## src/rtl/save_data.sv

```systemverilog
// save_data: writes a level's brick records into consecutive RAM words
// starting at the level's base slot. Closes the list with a terminator word.
// One record is accepted per two cycles: handshake, then a one-cycle write.
module save_data #(
    parameter int          MAX_BRICKS = 32,
    parameter logic [19:0] SENTINEL   = 20'hFFFFF
) (
    input  logic        clk,
    input  logic        resetn,
    input  logic        start,
    input  logic [9:0]  selection,
    input  logic        rec_valid,
    input  logic [9:0]  rec_x,
    input  logic [9:0]  rec_y,
    input  logic        rec_last,
    output logic        rec_ready,
    output logic        wren,
    output logic [9:0]  address,
    output logic [19:0] data,
    output logic [9:0]  count,
    output logic        done,
    output logic        overflow
);

    typedef enum logic [2:0] {
        IDLE   = 3'd0,
        ACCEPT = 3'd1,
        WRITE  = 3'd2,
        TERM   = 3'd3,
        DONE   = 3'd4
    } state_t;

    // The last slot of a level is reserved for the terminator.
    localparam logic [9:0] FULL_COUNT = 10'(MAX_BRICKS - 1);

    state_t      state_r;
    logic [9:0]  base_r;
    logic        last_r;
    logic [9:0]  count_next_s;
    logic        full_s;

    // Base slot of a level; the product is deliberately truncated to the RAM width.
    function automatic logic [9:0] level_base(input logic [9:0] sel);
        logic [31:0] product;
        product = 32'(sel) * 32'(MAX_BRICKS);
        return product[9:0];
    endfunction

    // Packs a record into a RAM word.
    // A record equal to the terminator has y nudged down, so the loader never stops early.
    function automatic logic [19:0] record_word(input logic [9:0] x, input logic [9:0] y);
        logic [19:0] word;
        if ((x == 10'h3FF) && (y == 10'h3FF)) begin
            word = {x, 10'h3FE};
        end else begin
            word = {x, y};
        end
        return word;
    endfunction

    // Record count after the current write, and whether that fills the level.
    always_comb begin
        count_next_s = count + 10'd1;
        if (count_next_s == FULL_COUNT) begin
            full_s = 1'b1;
        end else begin
            full_s = 1'b0;
        end
    end

    // Session FSM; every output is a register updated here.
    always_ff @(posedge clk or negedge resetn) begin
        if (!resetn) begin
            state_r   <= IDLE;
            base_r    <= 10'd0;
            last_r    <= 1'b0;
            rec_ready <= 1'b0;
            wren      <= 1'b0;
            address   <= 10'd0;
            data      <= 20'd0;
            count     <= 10'd0;
            done      <= 1'b0;
            overflow  <= 1'b0;
        end else begin
            case (state_r)
                IDLE, DONE: begin
                    wren <= 1'b0;
                    if (start) begin
                        base_r    <= level_base(selection);
                        count     <= 10'd0;
                        done      <= 1'b0;
                        overflow  <= 1'b0;
                        last_r    <= 1'b0;
                        rec_ready <= 1'b1;
                        state_r   <= ACCEPT;
                    end else begin
                        state_r <= state_r;
                    end
                end
                ACCEPT: begin
                    if (rec_valid) begin
                        data      <= record_word(rec_x, rec_y);
                        address   <= base_r + count;
                        last_r    <= rec_last;
                        rec_ready <= 1'b0;
                        wren      <= 1'b1;
                        state_r   <= WRITE;
                    end else begin
                        rec_ready <= 1'b1;
                        wren      <= 1'b0;
                    end
                end
                WRITE: begin
                    count <= count_next_s;
                    if (last_r || full_s) begin
                        // The terminator goes in the slot right after the last record.
                        address  <= base_r + count_next_s;
                        data     <= SENTINEL;
                        overflow <= full_s && !last_r;
                        wren     <= 1'b1;
                        state_r  <= TERM;
                    end else begin
                        wren      <= 1'b0;
                        rec_ready <= 1'b1;
                        state_r   <= ACCEPT;
                    end
                end
                TERM: begin
                    wren    <= 1'b0;
                    done    <= 1'b1;
                    state_r <= DONE;
                end
                default: begin
                    rec_ready <= 1'b0;
                    wren      <= 1'b0;
                    state_r   <= IDLE;
                end
            endcase
        end
    end

endmodule

```

## config.mk

```make
export PLATFORM = ihp-sg13g2
export DESIGN_NAME = save_data
export DESIGN_NICKNAME = d
export VERILOG_FILES = /design/src/rtl/save_data.sv
export SDC_FILE = /design/constraint.sdc
export NUM_CORES = 1
export LEC_CHECK = 0
export BUFFER_PORTS_ARGS = -buffer_cell sg13g2_buf_4
export CORE_ASPECT_RATIO = 2
export CORE_UTILIZATION = 45
export CTS_CLUSTER_DIAMETER = 30
export DETAILED_ROUTE_END_ITERATION = 12
export PLACE_DENSITY = 0.77
export SYNTH_ARGS = -nofsm -noshare
export SYNTH_HDL_FRONTEND = slang
export SYNTH_SLANG_ARGS = --single-unit
```

## constraint.sdc

```tcl
create_clock -name clk -period 2.1 [get_ports clk]
set_clock_uncertainty 0.15 [all_clocks]
set_input_delay 0.42 -clock clk [delete_from_list [all_inputs] [get_ports clk]]
set_output_delay 0.42 -clock clk [all_outputs]
set_load 0.03 [all_outputs]
```

## ihp-sg13g2_excerpts/config.mk

```make
# From ihp-sg13g2/config.mk (excerpt)
# The design's config.mk overrides what is set with ?=.
export DONT_USE_CELLS += \
sg13g2_lgcp_1 \
sg13g2_sighold \
sg13g2_slgcp_1 \
sg13g2_dfrbp_2
export IO_PLACER_V ?= Metal2
export IO_PLACER_H ?= Metal3
export MIN_ROUTING_LAYER    ?= Metal2
export MAX_ROUTING_LAYER    ?= Metal5
```

## ihp-sg13g2_excerpts/tech.lef

```lef
# From ihp-sg13g2/lef/sg13g2_tech.lef (excerpt)
LAYER Metal2
  TYPE ROUTING ;
  DIRECTION VERTICAL ;
  PITCH 0.48 ;
  WIDTH 0.20 ;
END Metal2
LAYER Metal3
  TYPE ROUTING ;
  DIRECTION HORIZONTAL ;
  PITCH 0.42 ;
  WIDTH 0.20 ;
END Metal3
LAYER Metal4
  TYPE ROUTING ;
  DIRECTION VERTICAL ;
  PITCH 0.48 ;
  WIDTH 0.20 ;
END Metal4
LAYER Metal5
  TYPE ROUTING ;
  DIRECTION HORIZONTAL ;
  PITCH 0.42 ;
  WIDTH 0.20 ;
END Metal5
# From ihp-sg13g2/lef/sg13g2_stdcell.lef (excerpt)
SITE CoreSite
  CLASS CORE ;
  SIZE 0.48 BY 3.78 ;
END CoreSite
```

## ihp-sg13g2_excerpts/setRC.tcl

```tcl
# From ihp-sg13g2/setRC.tcl (excerpt)
# Resistance in kohm and capacitance in pF, per um of wire. Final timing uses extracted values instead.
set_layer_rc -layer Metal2 -resistance 2.53519E-03 -capacitance 1.69121E-04
set_layer_rc -layer Metal3 -resistance 1.54329E-03 -capacitance 1.82832E-04
set_layer_rc -layer Metal4 -resistance 6.31424E-04 -capacitance 1.66454E-04
set_layer_rc -layer Metal5 -resistance 6.84051E-04 -capacitance 8.57431E-05
set_wire_rc -signal -resistance 2.07259E-03 -capacitance 1.73072E-04
set_wire_rc -clock -resistance 2.48603E-03 -capacitance 1.44812E-04
```

## ihp-sg13g2_excerpts/cells.lib

```liberty
/* Excerpt of the cell library that the flow read, with its values unchanged. It holds, for a
   selection of cell families, the type with the most total area after synthesis of run 1. It also
   covers part of the worst setup path after synthesis of run 1. Delay tables are given for some
   arcs of that path, cut to the rows and columns near its slews and loads. Of an arc's conditions,
   only those that set its delay on the path are kept. Everything else is left out. */
/* ihp-sg13g2/lib/sg13g2_stdcell_typ_1p20V_25C.lib */
library (sg13g2_stdcell_typ_1p20V_25C) {
  delay_model : table_lookup;
  capacitive_load_unit (1,pf);
  leakage_power_unit : "1pW";
  time_unit : "1ns";
  voltage_unit : "1V";
  nom_temperature : 25;
  nom_voltage : 1.2;
  operating_conditions (sg13g2_stdcell_typ_1p20V_25C) {
    process : 1;
    temperature : 25;
    voltage : 1.2;
  }
  lu_table_template (TIMING_DELAY_7x7ds1) {
    variable_1 : input_net_transition;
    variable_2 : total_output_net_capacitance;
  }
  cell (sg13g2_buf_8) {
    area : 23.5872;
    pin (X) {
      direction : "output";
      function : "A";
      max_capacitance : 2.4;
      timing () {
        related_pin : "A";
        timing_sense : positive_unate;
        timing_type : combinational;
        cell_rise (TIMING_DELAY_7x7ds1) {
          index_1 ("0.0966, 0.174, 0.3294");
          index_2 ("0.001, 0.1872, 0.312");
          values ( \
            "0.0936785, 0.167695, 0.211413", \
            "0.118276, 0.194256, 0.23788", \
            "0.153844, 0.234287, 0.277558" \
          );
        }
      }
    }
    pin (A) {
      direction : "input";
      capacitance : 0.00856578;
    }
  }
  cell (sg13g2_dfrbpq_1) {
    area : 48.9888;
    cell_leakage_power : 510.516;
    pin (Q) {
      direction : "output";
      function : "IQ";
      max_capacitance : 0.3;
      timing () {
        related_pin : "CLK";
        timing_sense : non_unate;
        timing_type : rising_edge;
        cell_rise (TIMING_DELAY_7x7ds1) {
          index_1 ("0.0186, 0.0966");
          index_2 ("0.001, 0.0234, 0.039, 0.0648");
          values ( \
            "0.156312, 0.221556, 0.264872, 0.336742", \
            "0.193883, 0.259702, 0.303134, 0.374646" \
          );
        }
      }
    }
    pin (CLK) {
      direction : "input";
      capacitance : 0.00276968;
    }
    pin (D) {
      direction : "input";
      capacitance : 0.00141962;
    }
    pin (RESET_B) {
      direction : "input";
      capacitance : 0.00508666;
    }
    ff (IQ,IQN) {
      clear : "RESET_B'";
      clocked_on : "CLK";
      next_state : "D";
    }
  }
  cell (sg13g2_inv_1) {
    area : 5.4432;
    cell_leakage_power : 63.0032;
    pin (Y) {
      direction : "output";
      function : "!(A)";
      max_capacitance : 0.3;
    }
    pin (A) {
      direction : "input";
      capacitance : 0.00286745;
    }
  }
  cell (sg13g2_o21ai_1) {
    area : 9.072;
    cell_leakage_power : 126.64;
    pin (Y) {
      direction : "output";
      function : "!((A1+A2)*B1)";
      max_capacitance : 0.3;
      timing () {
        related_pin : "A2";
        timing_sense : negative_unate;
        timing_type : combinational;
        cell_rise (TIMING_DELAY_7x7ds1) {
          index_1 ("0.0186, 0.0966");
          index_2 ("0.001, 0.0234");
          values ( \
            "0.0584838, 0.216364", \
            "0.0878974, 0.251992" \
          );
        }
      }
    }
    pin (A1) {
      direction : "input";
      capacitance : 0.00337155;
    }
    pin (A2) {
      direction : "input";
      capacitance : 0.0033406;
    }
    pin (B1) {
      direction : "input";
      capacitance : 0.00320963;
    }
  }
  cell (sg13g2_xnor2_1) {
    area : 14.5152;
    pin (Y) {
      direction : "output";
      function : "!(A^B)";
      max_capacitance : 0.3;
      timing () {
        related_pin : "A";
        timing_sense : positive_unate;
        timing_type : combinational;
        when : "B";
        cell_fall (TIMING_DELAY_7x7ds1) {
          index_1 ("0.0186, 0.0966");
          index_2 ("0.001, 0.0234, 0.039");
          values ( \
            "0.071193, 0.16795, 0.232227", \
            "0.106734, 0.203694, 0.26812" \
          );
        }
      }
    }
    pin (A) {
      direction : "input";
      capacitance : 0.00562179;
    }
    pin (B) {
      direction : "input";
      capacitance : 0.00508831;
    }
  }
}
```

[Use of the excerpt's cells after synthesis of run 1]
Instances and area
  dfrbpq_1: count 53, area of all instances 2596.4 um^2
  o21ai_1: count 34, area of all instances 308.4 um^2
  inv_1: count 49, area of all instances 266.7 um^2
  xnor2_1: count 8, area of all instances 116.1 um^2
  buf_8: count 2, area of all instances 47.2 um^2
  types not in the excerpt (27): count 152, area of all instances 1561.3 um^2
  total: count 298, area of all instances 4896.2 um^2

[Slew, load and delay along the worst setup path after synthesis of run 1]
No wires, ideal clock.
Start of the path
  path kind: register to register
  clock arrival at the launching flip-flop: 0.0000 ns
Arcs
  dfrbpq_1: pins CLK->Q, transitions rise->rise, input transition 0.0000 ns, fanout 2, output load 0.0387 pF, arc delay 0.2549 ns, arrival at the output 0.2549 ns
  buf_8: pins A->X, transitions rise->rise, input transition 0.1644 ns, fanout 9, output load 0.0300 pF, arc delay 0.1270 ns, arrival at the output 0.3820 ns
  nand4_1: pins D->Y, transitions rise->fall, input transition 0.0350 ns, fanout 2, output load 0.0087 pF, arc delay 0.1498 ns, arrival at the output 0.5317 ns
  nor4_2: pins C->Y, transitions fall->rise, input transition 0.1587 ns, fanout 6, output load 0.0219 pF, arc delay 0.2574 ns, arrival at the output 0.7892 ns
  o21ai_1: pins A1->Y, transitions rise->fall, input transition 0.2497 ns, fanout 2, output load 0.0061 pF, arc delay 0.1299 ns, arrival at the output 0.9191 ns
  o21ai_1: pins A2->Y, transitions fall->rise, input transition 0.0821 ns, fanout 2, output load 0.0088 pF, arc delay 0.1389 ns, arrival at the output 1.0580 ns
  a21oi_2: pins A2->Y, transitions rise->fall, input transition 0.1282 ns, fanout 3, output load 0.0113 pF, arc delay 0.1012 ns, arrival at the output 1.1592 ns
  xnor2_1: pins A->Y, transitions fall->fall, input transition 0.0661 ns, fanout 1, output load 0.0028 pF, arc delay 0.1008 ns, arrival at the output 1.2600 ns
  mux2_1: pins A1->X, transitions fall->fall, input transition 0.0427 ns, fanout 1, output load 0.0014 pF, arc delay 0.1082 ns, arrival at the output 1.3682 ns
At the end point
  arrival time: 1.3682 ns
  data required time: 1.8276 ns
  slack: 0.4594 ns

==> results.yml, run 1 <==
sta:
  post-route-worst-setup-slack_ns: 0.364
  tns_ns: 0
  rsz0062_at_grt: "no"
  finalHoldViolCount: 0
  worst_hold_slack_ns: 0.136
  fin_crit_ns: 1.74
  max_freq_mhz: 576
  worst_slew_pin_slew_ns: 0.268
  max_slew_margin_pct: 89.3
  period_share_pct: 82.7
  maxSlewViolCount: 0
  setup_viol: 0
  drv_fanout: 0
floorplanning:
  fp.dieW_um: 109
  die_area_mm2: 0.0199
  start_util_pct: 46.4
  io_pins: 79
  taps: 0
  core_mm2: 0.0105
  rows: 38
  fp.dieH_um: 183
detailed_routing:
  drtIter0Drc: 121
  ant_nets: 0
  viasPerCell: 5.91
  drc: 0
  wire_per_inst_um: 25.1
  wl_metal2_um: 6140
  wl_metal3_um: 3630
  wirelength_um: 10000
  metal4_length_um: 236
  vias: 2360
  drt-pass1-iter-count: 4
yosys:
  netlist_instances: 298
  yosysMostFrequentCell: "dfrbpq_1"
  synthTopCellsByArea: "dfrbpq_1, o21ai_1, inv_1, a22oi_1, nand2_1"
  synth_top_area_share_pct: 53.0
  synth.largest_area_cell: "dfrbpq_1"
  synth_nets: 333
  synth_top_flop_cell: "dfrbpq_1"
  postSynthAreaPerCell_um2: 16.4
  synth_seq_cells: 53
  synthTopCellsByCount: "dfrbpq_1, inv_1, o21ai_1"
  synth_cell_types: 32
  yosys_warnings: 1
  seq_area_frac_synth_pct: 53.0
  netlist_area_mm2: 0.00490
clock_tree:
  cts_repair_resize_count: 0
  cts_buffers: 9
  h-tree-depth: 3
  clockBufferDepth: 2
  post_cts.repair.setup_buffers: 0
  cts_hold_buf: 0
  path_clk_slew_ns: 0.03
  cts.sinks: 53
  cts_tree: "built"
  clock_latency_ns: 0.17
  root_buffer: "buf_8"
global_route:
  grt_max_degree: 9
  overflow: 0
  grtUsageTotal_pct: 7.23
  grt_antenna_before_repair: 0
  first_global_vias: 2307
  grt_pass1_wl_um: 15700
setup_path:
  path_max_fanout: 8
  path_class: "reg -> reg"
  required_ns: 2.01
  arrival_ns: 1.64
  startpoint_type: "register"
  worst_setup_path_end_kind: "register"
  ff2ff_setup_slack_ns: 0.36
run_status:
  outcome: "finished clean"
finish:
  fin_util_pct: 59.3
  nFillCells: 580
  stdcell_count: 399
  n_antenna_cell: 0
  design_area_mm2: 0.00626
  areaGrowthSynthToFinish_pct: 27.8
  drive_gt1_share_pct: 22.8
  nNetsFinal: 433
pwr:
  leakage_nw: 307
  power_mw: 3.94
  ir_drop_mv: 3.27
  powerDensity_mw_per_mm2: 629
placement:
  place_area_mm2: 0.00603
  dp_hpwl_um: 8270
  dp_slack_ns: 0.391
  placedCellCount: 387
  gp_congestion: 0.544
  port_buffers: 73
worst_hold_path:
  hold_path.class: "reg -> reg"
flow_run:
  cap_violations: 0
## critical path, stage by stage (launching register included)
cell and delay [ns]:
dfrbpq_1 0.27, nand4_1 0.26, nor4_2 0.23, buf_1 0.16
o21ai_1 0.11, a21oi_1 0.10, o21ai_1 0.09, xnor2_1 0.12
mux2_1 0.12
## registers in the layout, indices dropped and copies added, names as in the netlist, 3 cells and up
signal   flops
data        20
state_r      3
count       10
address     10
base_r       5
## per-layer routing
| metal | up-vias | GRT usage [%] | share of wire [%] |
|---|---|---|---|
| Metal3 | 36 | 8.64 | 36 |
| Metal1 | 1260 | - | - |
| Metal5 | - | 0 | 0 |
| Metal2 | 1064 | 22.2 | 61 |
| Metal4 | 0 | 0 | 2.4 |
## path summary, 6_finish.rpt
kind | startpoint | to | depth (start not counted)
setup reg to reg | count[3]$_DFFE_PN0P_ | address[7]$_DFFE_PN0P_ | 8
min in group asynchronous | resetn | count[6]$_DFFE_PN0P_ | 1
max in group asynchronous | resetn | base_r[9]$_DFFE_PN0P_ | 3
hold / removal | address[1]$_DFFE_PN0P_ | address[1]$_DFFE_PN0P_ | 2
setup / recovery | count[3]$_DFFE_PN0P_ | address[7]$_DFFE_PN0P_ | 8
hold reg to reg | address[1]$_DFFE_PN0P_ | address[1]$_DFFE_PN0P_ | 2
## layout make-up
class                           instances  area [µm²]  area share, %
Multi-Input combinational cell        178        1860           29.7
Clock buffer                            9         212           3.39
Inverter                               51         285           4.55
Sequential cell                        53        2600           41.5
Clock inverter                          3        16.3          0.261
Timing Repair Buffer                  105        1290           20.6
## cell families after synthesis
kind of cell           Yosys count  synth area share, %
AND/OR/NAND/NOR                 78                 15.0
AO/OA/AOI/OAI                   77                 15.4
buffers and inverters           67                 9.08
flip-flops                      53                 53.0
XOR/XNOR                        14                 4.15
multiplexers                     9                 3.37
## cell usage in the layout (no fill, tap or decap), drive strengths merged
cell	instances
nor2b	1
buf	114
or3	1
inv	54
mux2	9
or4	1
and2	8
nor3	5
nor4	4
and4	1
o21ai	34
a22oi	24
a21oi	17
xnor2	8
nand2	21
and3	2
nand2b	3
nor2	11
nand4	10
nand3	10
dfrbpq	53
a21o	2
xor2	6
## where the power goes
group | internal [mW] | switching [mW]
sequential | 1.86 | 0.166
clock | 0.320 | 0.236
combinational | 0.581 | 0.771
total | 2.77 | 1.17
Note: power is estimated with default switching activity, not from simulation.
==> inputs of run 2 (changes only) <==
--- a/config.mk
+++ b/config.mk
@@ -10,7 +10,7 @@
 export CORE_UTILIZATION = 45
 export CTS_CLUSTER_DIAMETER = 30
 export DETAILED_ROUTE_END_ITERATION = 12
-export PLACE_DENSITY = 0.77
+export PLACE_DENSITY = 0.79
 export SYNTH_ARGS = -nofsm -noshare
 export SYNTH_HDL_FRONTEND = slang
 export SYNTH_SLANG_ARGS = --single-unit
==> constraint.sdc (replaced) <==
create_clock -name clk -period 1.5 [get_ports clk]
set_clock_uncertainty 0.15 [all_clocks]
set_input_delay 0.3 -clock clk [delete_from_list [all_inputs] [get_ports clk]]
set_output_delay 0.3 -clock clk [all_outputs]
set_load 0.03 [all_outputs]
==> run 2 against run 1 <==
  * The run now ends with setup timing unresolved
  * Count of clock-buffer cells in the layout grew 4
  * Clock power up 49%
  * Core utilization increased by 2.9 points
  * Setup slack got worse by 0.39 ns
  * First-iteration DRC count grew 42%
  * Largest cell class unchanged
==> results.yml, run 2 (synthesis gave the netlist of run 1 again) <==
detailed_routing:
  viasPerCell: 5.84
  metal4_length_um: 278
  wirelength_um: 10300
  wire_per_inst_um: 24.7
  wl_metal2_um: 6400
  drc: 0
  drt-pass1-iter-count: 4
  ant_nets: 0
  wl_metal3_um: 3660
  drtIter0Drc: 172
  vias: 2445
finish:
  design_area_mm2: 0.00657
  drive_gt1_share_pct: 28.4
  fin_util_pct: 62.2
  largest-register: "data"
  largest_register_ffs: 20
  nNetsFinal: 449
  areaGrowthSynthToFinish_pct: 34.1
  n_antenna_cell: 0
  final_cell_mix: "buf_4, inv_1, dfrbpq_1, buf_1, o21ai_1"
  top_regs: "data x20, address x10, count x10"
  final_common_cell: "buf_4"
floorplanning:
  core_mm2: 0.0105
  fp.dieH_um: 183
  rows: 38
  die_area_mm2: 0.0199
  io_pins: 79
  taps: 0
  fp.dieW_um: 109
  start_util_pct: 46.4
clock_tree:
  cts.sinks: 53
  clockBufferDepth: 2
  cts_hold_buf: 0
  root_buffer: "buf_8"
  clock_latency_ns: 0.18
  cts_tree: "built"
  h-tree-depth: 3
  cts_buffers: 9
  path_clk_slew_ns: 0.03
placement:
  port_buffers: 73
  gp_congestion: 0.544
  dp_hpwl_um: 8440
  place_area_mm2: 0.00617
sta:
  post-route-worst-setup-slack_ns: -0.0301
  max_slew_margin_pct: 90.3
  worst_slew_pin_slew_ns: 0.244
  setup_viol: 2
  fin_crit_ns: 1.53
  drv_fanout: 0
  period_share_pct: 102
  max_freq_mhz: 654
  finalHoldViolCount: 0
  maxSlewViolCount: 0
  tns_ns: -0.0315
  rsz0062_at_grt: "yes"
  worst_hold_slack_ns: 0.133
pwr:
  p_sw_mw: 1.68
  leakage_nw: 300
  p_comb_share_pct: 36.2
  power.share.sequential_pct: 49.4
  switching_share_pct: 29.3
  p_clk_share_pct: 14.4
  ir_drop_mv: 5.02
  p_int_mw: 4.05
  powerDensity_mw_per_mm2: 873
  power_mw: 5.73
setup_path:
  worst_setup_path_end_kind: "register"
  required_ns: 1.41
  slowest_stage: "dfrbpq_2"
  path_class: "reg -> reg"
  startpoint_type: "register"
  arrival_ns: 1.44
  critPathMaxStageDelay_ns: 0.19
  cp_cell_sequence: "nand4_1 > buf_2 > nor4_2 > buf_2 > o21ai_1 > a21oi_1 > o21ai_1 > xnor2_1 > mux2_1"
  path_max_fanout: 3
run_status:
  violations: "setup timing"
  outcome: "finished, violations left"
global_route:
  grt_max_degree: 9
  first_global_vias: 2446
  grtUsageTotal_pct: 7.50
  overflow: 0
  grt_antenna_before_repair: 0
  grt_pass1_wl_um: 16400
flow_run:
  cap_violations: 0
worst_hold_path:
  hold_path.class: "reg -> reg"
[run 2: cell types whose count changed in the layout (fill, tap and decap cells not counted), moves of 3 or more]
cell,previous run,this run
buf_1,32,35
buf_2,0,12
dfrbpq_1,53,49
nand2_1,21,17
buf_8,9,13
dfrbpq_2,0,4
nand2_2,0,4
[run 2: metrics by stage]
step | std cells | setup slack (ns)
after floorplan | 298 | -0.0649
after global placement | 399 | -0.0138
after detailed placement | 399 | -0.0713
after CTS | 416 | -0.00667
after global routing | 419 | -0.123
final | 419 | -0.0301
[run 2: final timing paths]
| check | from | end | slack (ns) | cells after the start |
|---|---|---|---|---|
| worst max-delay path | count[4]$_DFFE_PN0P_ | address[7]$_DFFE_PN0P_ | -0.03 | 9 |
| worst min-delay path | address[0]$_DFFE_PN0P_ | address[0]$_DFFE_PN0P_ | 0.13 | 2 |
| max in group asynchronous | resetn | address[6]$_DFFE_PN0P_ | 0.57 | 3 |
| min in group asynchronous | resetn | data[16]$_DFFE_PN0P_ | 0.19 | 1 |
| worst min register to register | address[0]$_DFFE_PN0P_ | address[0]$_DFFE_PN0P_ | 0.13 | 2 |
| worst max register to register | count[4]$_DFFE_PN0P_ | address[7]$_DFFE_PN0P_ | -0.03 | 9 |
[run 2: layout make-up]
type                       count  area [µm²]
multi-input combinational    178        1880
timing repair buffer         121        1530
clock buffer                  13         241
clock inverter                 3        16.3
sequential                    53        2600
inverter                      51         292
fill                         543        3980
[run 2: worst max-delay path, delay by kind of cell, from the launching register on]
family	cells	cell delay, ns
AOI/OAI and AO/OA	3	0.30
and+or+nand+nor	2	0.30
buffers and inverters	2	0.25
DFF	1	0.19
xor gates and xnor gates	1	0.12
muxes	1	0.12
[run 2: timing repair]
| action | in CTS | in global routing |
|---|---|---|
| setup buffers | 1 | 3 |
| gates resized for setup | 1 | 18 |
| setup endpoints to repair | 7 | 21 |
| gates cloned | 0 | 0 |
| pin swaps | 2 | 9 |
[run 2: metal layers]
metal | global-route usage (%) | part of all wire (%)
Metal2 | 22.7 | 62
Metal3 | 9.23 | 35
Metal4 | 0 | 2.7
Metal5 | 0 | 0
[run 2: power groups by stage]
stage	Sequential, mW	Combinational [mW]	Clock, mW
4_1_cts	2.83	2.00	0.839
3_5_place_dp	2.85	1.98	0
3_3_place_gp	2.83	1.94	0
6_report	2.83	2.08	0.826
5_1_grt	2.87	2.26	0.897
2_1_floorplan	3.15	0.815	0
==> inputs of run 3 (changes only) <==
--- a/config.mk
+++ b/config.mk
@@ -14,3 +14,4 @@
 export SYNTH_ARGS = -nofsm -noshare
 export SYNTH_HDL_FRONTEND = slang
 export SYNTH_SLANG_ARGS = --single-unit
+export TNS_END_PERCENT = 5
==> run 3 against run 2 <==
  * First-iteration DRC count grew 26%
  * Sequential cell count did not move
  * The flow still finishes with violations (setup timing)
  * Final cell count grew 0.48%
  * Global-route usage up 0.28 points
  * Sequential power about the same
  * Count of clock-buffer cells in the layout unchanged
  * Register-to-register slack is essentially flat
  * Power fell by 0.97%
  * Setup slack better by 0.011 ns
  * Largest power group unchanged
  * Critical path depth is the same
  * Clock power increased by 0.8%
  * Final area down 0.88%
==> results.yml, run 3 (synthesis gave the netlist of run 1 again) <==
flow_run:
  cap_violations: 0
global_route:
  grtUsageTotal_pct: 7.79
  grt_antenna_before_repair: 0
  grt_pass1_wl_um: 16800
  grt_max_degree: 9
  first_global_vias: 2426
  overflow: 0
detailed_routing:
  wire_per_inst_um: 25.3
  vias: 2514
  wl_metal2_um: 6680
  viasPerCell: 5.97
  wl_metal3_um: 3710
  drt-pass1-iter-count: 4
  wirelength_um: 10600
  metal4_length_um: 252
  ant_nets: 0
  drtIter0Drc: 217
  drc: 0
  top_layer: "Metal4"
floorplanning:
  io_pins: 79
  start_util_pct: 46.4
  rows: 38
  die_area_mm2: 0.0199
  core_mm2: 0.0105
  fp.dieH_um: 183
  taps: 0
  fp.dieW_um: 109
finish:
  n_antenna_cell: 0
  final_cell_mix: "buf_4, inv_1, dfrbpq_1, buf_1, o21ai_1"
  top_regs: "data x20, address x10, count x10"
  largest-register: "data"
  areaGrowthSynthToFinish_pct: 32.9
  nNetsFinal: 451
  final_common_cell: "buf_4"
  largest_register_ffs: 20
  stdcell_count: 421
  drive_gt1_share_pct: 26.1
clock_tree:
  clockBufferDepth: 2
  clock_latency_ns: 0.18
  root_buffer: "buf_8"
  cts_tree: "built"
  h-tree-depth: 3
  cts.sinks: 53
  cts_hold_buf: 0
  path_clk_slew_ns: 0.03
  cts_buffers: 9
sta:
  fin_crit_ns: 1.52
  period_share_pct: 101
  finalHoldViolCount: 0
  maxSlewViolCount: 0
  post-route-worst-setup-slack_ns: -0.0194
  worst_slew_pin_slew_ns: 0.236
  drv_fanout: 0
  tns_ns: -0.0194
  max_slew_margin_pct: 90.6
  setup_viol: 1
  rsz0062_at_grt: "yes"
  max_freq_mhz: 658
setup_path:
  worst_setup_path_end_kind: "register"
  path_class: "reg -> reg"
  arrival_ns: 1.43
  startpoint_type: "register"
  required_ns: 1.41
  path_max_fanout: 5
pwr:
  powerDensity_mw_per_mm2: 872
  leakage_nw: 299
  ir_drop_mv: 3.67
  power_mw: 5.67
run_status:
  outcome: "finished, violations left"
  violations: "setup timing"
placement:
  placedCellCount: 402
  gp_congestion: 0.547
  dp_slack_ns: -0.0667
  dp_hpwl_um: 8630
  port_buffers: 73
worst_hold_path:
  hold_path.class: "reg -> reg"
run 3: cell types whose count changed in the layout (fill, tap and decap cells not counted), sizes merged:
| cell | delta |
|---|---|
| buf | +2 |
run 3: metrics by stage:
step                      hold slack (ns)  utilization, %  instance area, µm²
after floorplan                     0.157               -                4900
after global placement              0.124            58.7                6190
after detailed placement            0.129            58.7                6190
after CTS                           0.132            61.3                6470
after global routing                0.140            61.7                6510
final                               0.136            61.7                6510
run 3: what timing repair did:
action | in CTS | in global routing
endpoints found under the setup margin | 17 | 26
setup buffers | 1 | 2
gates resized for setup | 3 | 6
endpoints found under the hold margin | 0 | 0
pin swaps | 3 | 10
run 3: power by group:
part | switching (mW) | internal, mW
Clock | 0.355 | 0.478
Sequential | 0.221 | 2.61
Combinational | 1.12 | 0.890
Total | 1.69 | 3.98
run 3: layout make-up:
type / count / area, µm²
fill: 547 / 4040
sequential: 53 / 2600
multi-input combinational: 178 / 1870
timing repair buffer: 123 / 1500
inverter: 51 / 285
clock buffer: 13 / 241
clock inverter: 3 / 16.3
run 3: path summary, 6_finish.rpt:
check                           slack, ns  depth (start not counted)                     end            startpoint
worst min register to register       0.14                          2     data[4]$_DFFE_PN0P_   data[4]$_DFFE_PN0P_
worst max register to register      -0.02                          9  address[8]$_DFFE_PN0P_  count[3]$_DFFE_PN0P_
min in group asynchronous            0.16                          1     data[8]$_DFFE_PN0P_                resetn
worst max-delay path                -0.02                          9  address[8]$_DFFE_PN0P_  count[3]$_DFFE_PN0P_
worst min-delay path                 0.14                          2     data[4]$_DFFE_PN0P_   data[4]$_DFFE_PN0P_
max in group asynchronous            0.66                          3    count[8]$_DFFE_PN0P_                resetn
run 3: critical path, stage by stage (launching register included):
cell      delay, ns
dfrbpq_2       0.19
nand4_1        0.11
buf_2          0.11
nor4_2         0.08
buf_2          0.12
o21ai_1        0.11
o21ai_1        0.17
a21oi_2        0.12
xnor2_1        0.13
mux2_1         0.12
run 3: per-layer routing:
metal	GRT usage, %	up-vias
Metal5	0	-
Metal4	0	0
Metal3	9.18	49
Metal2	24.1	1170
Metal1	-	1295
